**src/rtl/prm_edge_scan_seq.sv**
```systemverilog
// PRM edge-check scan initiator: sweeps a code range through the checker
// and packs the returned edge_mask bits LSB-first into output words.
module prm_edge_scan_seq #(
  parameter int CODE_W  = 15,
  parameter int WORD_W  = 32,
  parameter int CHK_LAT = 0
) (
  input  logic                     clk,
  input  logic                     rst_n,
  input  logic                     start,
  input  logic [CODE_W-1:0]        code_lo,
  input  logic [CODE_W-1:0]        code_hi,
  output logic [CODE_W-1:0]        chk_code,
  input  logic                     chk_mask,
  output logic                     out_valid,
  input  logic                     out_ready,
  output logic [WORD_W-1:0]        out_data,
  output logic [CODE_W-1:0]        out_base,
  output logic [$clog2(WORD_W):0]  out_count,
  output logic                     busy,
  output logic                     done,
  output logic [CODE_W:0]          blocked_cnt
);

  localparam int AW = $clog2(WORD_W);
  localparam int CW = AW + 1;
  localparam int LP = (CHK_LAT > 0) ? CHK_LAT : 1;
  localparam int BW = CODE_W + 1;

  typedef enum logic [2:0] {
    S_IDLE,
    S_ISSUE,
    S_DRAIN,
    S_FLUSH,
    S_DONE
  } state_t;

  state_t            state;
  logic [CODE_W:0]   cur;
  logic [CODE_W:0]   hi_q;
  logic [LP-1:0]     vpipe;
  logic [WORD_W-1:0] acc_data;
  logic [WORD_W-1:0] nxt_data;
  logic [CW-1:0]     acc_cnt;
  logic [CW-1:0]     nxt_cnt;
  logic [CW-1:0]     inflight;
  logic [CODE_W-1:0] acc_base;
  logic              fire;
  logic              last;
  logic              res_v;
  logic              out_free;
  logic              move;

  assign chk_code = cur[CODE_W-1:0];

  always_comb begin
    inflight = '0;
    for (int i = 0; i < LP; i++) begin
      inflight = inflight + CW'(vpipe[i]);
    end
  end

  // Room is reserved for every result still in the checker pipe,
  // so a full accumulator never has to refuse an arriving mask.
  assign fire  = (state == S_ISSUE) &&
                 ((acc_cnt + inflight) < CW'(WORD_W));
  assign last  = (cur == hi_q);
  assign res_v = (CHK_LAT == 0) ? fire : vpipe[LP-1];

  always_comb begin
    nxt_data = acc_data;
    nxt_cnt  = acc_cnt;
    if (res_v) begin
      nxt_data[acc_cnt[AW-1:0]] = chk_mask;
      nxt_cnt = acc_cnt + CW'(1);
    end
  end

  assign out_free = !out_valid || out_ready;
  assign move = out_free &&
                ((nxt_cnt == CW'(WORD_W)) ||
                 ((state == S_FLUSH) && (acc_cnt != '0)));

  always_ff @(posedge clk) begin
    if (!rst_n) begin
      state       <= S_IDLE;
      cur         <= '0;
      hi_q        <= '0;
      vpipe       <= '0;
      acc_data    <= '0;
      acc_cnt     <= '0;
      acc_base    <= '0;
      out_valid   <= 1'b0;
      out_data    <= '0;
      out_base    <= '0;
      out_count   <= '0;
      busy        <= 1'b0;
      done        <= 1'b0;
      blocked_cnt <= '0;
    end else begin
      done <= 1'b0;
      if (out_valid && out_ready) begin
        out_valid <= 1'b0;
      end
      if (move) begin
        out_valid <= 1'b1;
        out_data  <= nxt_data;
        out_base  <= acc_base;
        out_count <= nxt_cnt;
        acc_data  <= '0;
        acc_cnt   <= '0;
        acc_base  <= acc_base + CODE_W'(nxt_cnt);
      end else begin
        acc_data <= nxt_data;
        acc_cnt  <= nxt_cnt;
      end
      if (res_v) begin
        blocked_cnt <= blocked_cnt + BW'(chk_mask);
      end
      for (int i = LP - 1; i > 0; i--) begin
        vpipe[i] <= vpipe[i-1];
      end
      vpipe[0] <= (CHK_LAT > 0) ? fire : 1'b0;
      if (fire && !last) begin
        cur <= cur + BW'(1);
      end
      case (state)
        S_IDLE: begin
          if (start) begin
            blocked_cnt <= '0;
            acc_base    <= code_lo;
            cur         <= {1'b0, code_lo};
            hi_q        <= {1'b0, code_hi};
            if (code_lo <= code_hi) begin
              state <= S_ISSUE;
              busy  <= 1'b1;
            end else begin
              state <= S_DONE;
              done  <= 1'b1;
            end
          end
        end
        S_ISSUE: begin
          if (fire && last) begin
            state <= S_DRAIN;
          end
        end
        S_DRAIN: begin
          if (vpipe == '0) begin
            state <= S_FLUSH;
          end
        end
        S_FLUSH: begin
          if ((acc_cnt == '0) && out_free) begin
            state <= S_DONE;
            busy  <= 1'b0;
            done  <= 1'b1;
          end
        end
        S_DONE: begin
          state <= S_IDLE;
        end
        default: begin
          state <= S_IDLE;
        end
      endcase
    end
  end

endmodule

```
**config.mk**
```make
export PLATFORM = asap7
export DESIGN_NAME = prm_edge_scan_seq
export DESIGN_NICKNAME = d
export VERILOG_FILES = /design/src/rtl/prm_edge_scan_seq.sv
export SDC_FILE = /design/constraint.sdc
export NUM_CORES = 1
export LEC_CHECK = 0
export BUFFER_PORTS_ARGS = -buffer_cell BUFx2_ASAP7_75t_R
export CORE_MARGIN = 1.2
export CORE_UTILIZATION = 35
export CORNER = WC
export DETAILED_ROUTE_END_ITERATION = 7
export PLACE_DENSITY = 0.65
export RECOVER_POWER = 100
export SLEW_MARGIN = 20
export SYNTH_ARGS = -nofsm -noshare
export SYNTH_HDL_FRONTEND = slang
export SYNTH_SLANG_ARGS = --single-unit
```
**constraint.sdc**
```tcl
# times in ps, capacitances in fF
create_clock -name clk -period 624 [get_ports clk]
set_clock_uncertainty 5 [all_clocks]
set_input_delay 156 -clock clk [delete_from_list [all_inputs] [get_ports clk]]
set_output_delay 156 -clock clk [all_outputs]
set_load 1 [all_outputs]
```
; ---- After elaboration in Yosys (flattened, before gate mapping)
; Cells that the tools add are included.
; Widths: inputs -> output; s select.
[totals]
input_bits = 35
output_inout_bits = 87
regBits = 159
word_cells = 81
[classes]
addsub = 4
reduce_logical = 21
n_mux = 29
eq_ne = 9
bitwise_logic = 1
n_lt_le_gt_ge = 4
[ops]
columns = cell, n
row1 = $mux 16, 6
row2 = $mux 15, 3
row3 = $bwmux 32, 1
row4 = $mux 32, 1
row5 = $add 16x1->16, 1
row6 = $add 16x1->16 const B, 1
row7 = $eq 16x15->1, 1
row8 = $add 15x6->15, 1
row9 = $le 15x15->1, 1
row10 = $mux 3, 4
row11 = $pmux 3 s4, 1
row12 = $mux 1, 9
row13 = $logic_and 1x1->1, 8
row14 = $add 6x1->6 const B, 1
row15 = $eq 3x2->1 const B, 2
row16 = $eq 6x6->1 const B, 1
row17 = $logic_not 6->1, 1
row18 = $lt 5x6->1 const B, 1
row19 = $lt 6x6->1 const B, 1
row20 = $mux 6, 1
row21 = $reduce_bool 6->1, 1
row22 = $demux 1 s5, 1
row23 = $ge 5x1->1 const B, 1
row24 = $ne 2x1->1 const B, 2
row25 = other kinds (12), 17

; ---- Depth between registers and ports, before layout
[logic_depth]
ltp_word = 9
ltp_mapped = 13
mapped_depth_nobuf = 11

; ---- Worst setup path after synthesis
; OpenSTA, ideal clock, no wires.
[synth_path]
path_type = register -> register
start = reg state[0]
end = reg acc_base[10]
setup_time_ps = 8.5
synth_period_minus_slack_ps = 681.9
t_required_ps = 610.5
t_arrival_ps = 668.4
slack_ps = -57.9
stages_incl_launch_ff = 14
path_buffers = 2
path_cell_list = DFFHQNx1 -> INVx1 -> AND3x1 -> BUFx3 -> XNOR2x2 -> NAND2x1 -> FAx1 -> NOR2x1 -> OA33x2 -> AO21x1 -> AO21x2 -> OR3x1 -> AO32x1 -> BUFx2
[synth_via]
elab_chain_cells = 9
elab_cells_between_ends = 13
cone_classes = 1 x add/sub / 3 x eq/ne / 4 x mux / 5 x reduce/logical
[synth_lines]
columns = item, line_no
row1 = from (decl), 38  ; state_t state;
row2 = from (signal assigned), 86  ; state <= S_IDLE;
row3 = from (signal assigned), 135  ; state <= S_ISSUE;
row4 = from (signal assigned), 138  ; state <= S_DONE;
row5 = "parallel branches: the longest is 8 deep, another holds $add 15x6->15", n/a
row6 = $mux 15 *, 127  ; case (state)
row7 = to (signal assigned), 112  ; acc_base <= acc_base + CODE_W'(nxt_cnt);
row8 = to (signal assigned), 131  ; acc_base <= code_lo;
row9 = to (decl), 47  ; logic [CODE_W-1:0] acc_base;
; Every way passes the cells marked *.
; A chain may end at the register's enable or synchronous reset.

; ---- Worst setup path in the final report
[layout_path]
start = reg state[2]
end = reg acc_base[7]
; Same word-level chain as after synthesis.

==> results_dict.tcl <==
set metrics [dict create \
    outcome "finished clean" \
    worst_setup_hold_path_clk_slew_ps 24 \
    clk_root_buffer_cell "BUFx4_ASAP7_75t_R" \
    setup.worst_path.end_class "flop" \
    preCtsSetupSlack_ps -6.83 \
    worst-path-stages 10 \
    reg2reg_setup_slack_ps 11 \
    comb_power_share_pct 20.7 \
    finalWorstPathRequiredPeriod_ps 613 \
    ir_drop_uv 1760 \
    required_ps 720 \
    seq_area_frac_synth_pct 36.4 \
    route.detailed.wl_per_inst_um 2.11 \
    netlist_area_sq_um 127 \
    ff2ff_path_depth 10 \
    via_count_of_the_first_global_routing_pass 8120 \
    via_count 8876 \
    postSynthRegisterBits 159 \
    gr-total-overflow 0 \
    critPathArrivalTime_ps 709 \
    power.density_nw_per_um2 4490 \
    timing.critical_path.mode_cell "OA21x2_ASAP7_75t_R" \
    syn_avg_cell_area_sq_um 0.120 \
    tns_ps 0 \
    fp.coreArea_sq_um 359 \
    power.internal_uw 457 \
    first_pass_grt_wire_length_um 4180 \
    dieHeight_um 21.5 \
    ioPinCount 122 \
    globalplace.congestion 0.552 \
    core.rowCount 70 \
    worst_skew_pair.late_latency_ps 128 \
    flow.area_growth_from_synthesis_pct 10.4 \
    power.switching_uw 173 \
    ys_dominant_reg_cell "DFFHQNx1_ASAP7_75t_R" \
    worst_hold_path_type "input pin to flop" \
    clkSinkCount 159 \
    yosys-top-cells-count "159 x DFFHQNx1_ASAP7_75t_R, 143 x BUFx2_ASAP7_75t_R, 133 x INVx1_ASAP7_75t_R, 101 x NAND2x1_ASAP7_75t_R, 75 x AND2x2_ASAP7_75t_R" \
    swShare_pct 27.3 \
    grt_start_max_net_pins 73 \
    starting_drc_count_in_detailed_routing 168 \
    worstPathMaxFanout 7 \
    p_clk_share_pct 35.7 \
    synthesis.nets 1094 \
    cellLeakagePower_nw 1990 \
    portBuffers 121 \
    sequentialPowerShare_pct 43.6 \
    reg2reg_to "acc_base[7]" \
    max_slew_violations 0 \
    rsz_0062_raised_after_global_routing "yes" \
    yosys-top-cells-area "DFFHQNx1_ASAP7_75t_R 36%, BUFx2_ASAP7_75t_R 8.2%, NAND2x1_ASAP7_75t_R 6.9%, OA211x2_ASAP7_75t_R 6.8%, AND2x2_ASAP7_75t_R 5.2%" \
    totalWireLength_um 2680 \
    insertedDiodeCount 0 \
    dpl.hpwl_um 1980 \
    slowest_stage "DFFHQNx1_ASAP7_75t_R" \
    synth_cell_types 39 \
    floorplan.die_area_sq_um 461 \
    critical-path-max-stage-delay_ps 97 \
    timing.critical_path.max_delay_family "simple AND/OR/NAND/NOR gates" \
    clock_path_buffers 2 \
    drtPass1Iterations 3 \
    critPathBufInv 2 \
    final_net_count 1148 \
    synth.yosys.warnings 1 \
    critPathKind "flop to flop" \
    whs_path_depth 2 \
    min-delay-start "code_lo[0]" \
    post_cts_hold_buffer_count 0 \
    die_w_um 21.5 \
    cts_htree_levels 4 \
    cts_tree "done" \
    crit_path_start "state[2]" \
    setup_viol 0 \
    antenna_violating_nets_post_route 0 \
    cts-buffers-inserted 17 \
    utilization_pct 39.1 \
    drc 0 \
    globalRouteTotalUtil_pct 6.99 \
    tightest_slew_ps 219 \
    clock.fmax_mhz 1630 \
    final.period_utilization_pct 98.2 \
    initial_standard_cell_utilization_of_the_core_pct 35.5 \
    layout-drive-gt1-share_pct 41.2 \
    regToRegStartpoint "state[2]" \
    cp_cell_sequence "INVx1 -> OR5x1 -> BUFx3 -> OA21x2 -> OA21x2 -> OR4x1 -> OA33x2 -> AND3x4 -> XNOR2x2 -> AO22x1" \
    netlist_instances 1058 \
    final_critical_path_setup_slack_ps 11.1 \
    yosysTopAreaCell "DFFHQNx1_ASAP7_75t_R" \
    hold-worst-slack_ps 63.9 \
    async_reset_ff_share_pct 0 \
    yosysMostFrequentCell "DFFHQNx1_ASAP7_75t_R" \
    cp-start-kind "flop" \
    hold_vio_cnt_final 0 \
    drt-vias-per-instance 7.02 \
    synth.top_cell.area_share_pct 36.4 \
    critical_path_destination "acc_base[7]" \
    maxCapViolCount 0 \
    maxSlewHeadroom_pct 31.6 \
]
[sequential cells by signal, indices dropped and copies added (netlist names)]
name / count
out_base: 15
acc_data: 32
hi_q: 15
out_count: 6
cur: 16
state: 3
out_valid: 1
busy: 1
acc_cnt: 6
out_data: 32
done: 1
acc_base: 15
blocked_cnt: 16
[logic make-up (layout without fill, tap and decap cells)]
| group | Yosys count | count (layout) | share of synthesized area, % |
|---|---|---|---|
| simple gates | 355 | 355 | 25.2 |
| flops | 159 | 159 | 36.4 |
| compound gates | 214 | 214 | 19.3 |
| buf+inv | 286 | 353 | 13.6 |
| fa+ha+maj | 5 | 5 | 0.572 |
| xor+xnor | 39 | 39 | 4.93 |
[area by class of cell]
cell class	instances	area [sq um]
Clock buffer	25	4.84
Sequential cell	159	46.4
Tap cell	140	4.08
Clock inverter	7	1.14
Multi-Input combinational cell	613	63.9
Inverter	134	5.90
Timing Repair Buffer	187	14.3
Fill cell	1808	219
[through the flow]
stage	instances	total power, mW	area (sq um)
after detailed placement	1221	0.411	133
after CTS	1259	0.634	140
after floorplan	1058	0.394	127
after global routing	1265	0.650	141
after global placement	1221	0.410	133
final	1265	0.631	141
[worst min path at each step]
| stage | endpoint | slack [ps] |
|---|---|---|
| 3_3_place_gp | busy | 89 |
| 4_1_cts | acc_base[0] | 61 |
| 2_1_floorplan | busy | 86 |
| 6_report | acc_base[0] | 64 |
| 3_5_place_dp | busy | 90 |
| 5_1_grt | acc_base[0] | 56 |
[metal layers]
metal / GRT usage [%] / routed length [um]
M7: 0 / 0
M5: 1.95 / 77
M4: 1.95 / 201
M3: 12.9 / 1230
M6: 0 / 0
M2: 17.4 / 1170
[cell usage in the layout (no fill, tap or decap), types with 2 or more instances in the layout]
| cell | netlist | final |
|---|---|---|
| XNOR2x2_ASAP7_75t_R | 37 | 37 |
| AO31x2_ASAP7_75t_R | 3 | 3 |
| OA21x2_ASAP7_75t_R | 22 | 22 |
| AO32x1_ASAP7_75t_R | 15 | 15 |
| INVx5_ASAP7_75t_R | 0 | 2 |
| NOR2x1_ASAP7_75t_R | 34 | 34 |
| NAND3x1_ASAP7_75t_R | 2 | 2 |
| NAND2x1_ASAP7_75t_R | 101 | 101 |
| AOI21x1_ASAP7_75t_R | 5 | 5 |
| BUFx4f_ASAP7_75t_R | 0 | 3 |
| MAJx2_ASAP7_75t_R | 4 | 4 |
| DFFHQNx1_ASAP7_75t_R | 159 | 159 |
| OAI21x1_ASAP7_75t_R | 20 | 20 |
| OA31x2_ASAP7_75t_R | 3 | 3 |
| AND3x1_ASAP7_75t_R | 49 | 48 |
| BUFx3_ASAP7_75t_R | 5 | 10 |
| AO22x1_ASAP7_75t_R | 12 | 12 |
| AOI22x1_ASAP7_75t_R | 5 | 5 |
| BUFx10_ASAP7_75t_R | 0 | 20 |
| INVx3_ASAP7_75t_R | 0 | 2 |
| OA33x2_ASAP7_75t_R | 2 | 2 |
| OR2x2_ASAP7_75t_R | 17 | 17 |
| BUFx6f_ASAP7_75t_R | 4 | 3 |
| OR5x1_ASAP7_75t_R | 11 | 11 |
| OR3x1_ASAP7_75t_R | 31 | 31 |
| XNOR2x1_ASAP7_75t_R | 2 | 2 |
| INVx1_ASAP7_75t_R | 133 | 131 |
| INVx2_ASAP7_75t_R | 1 | 3 |
| BUFx2_ASAP7_75t_R | 143 | 173 |
| OR4x1_ASAP7_75t_R | 13 | 13 |
| AND2x4_ASAP7_75t_R | 0 | 2 |
| AND4x1_ASAP7_75t_R | 20 | 20 |
| AO21x1_ASAP7_75t_R | 47 | 47 |
| AND2x2_ASAP7_75t_R | 75 | 73 |
| OA211x2_ASAP7_75t_R | 74 | 74 |
[repair_timing]
| item | 4_1_cts | 5_1_grt |
|---|---|---|
| gates resized for setup | 3 | 10 |
| endpoints found under the hold margin | 0 | 0 |
| pin swaps | 3 | 7 |
| endpoints found under the setup margin | 29 | 65 |
| setup buffers | 6 | 6 |
[power groups by stage]
stage                     Combinational, mW  Sequential [mW]  Clock, mW
final                                 0.131            0.275      0.226
after global routing                  0.138            0.276      0.237
after CTS                             0.130            0.275      0.228
after detailed placement              0.128            0.283          0
after global placement                0.127            0.283          0
after floorplan                       0.112            0.283          0
Note: power is estimated with default switching activity, not from simulation.
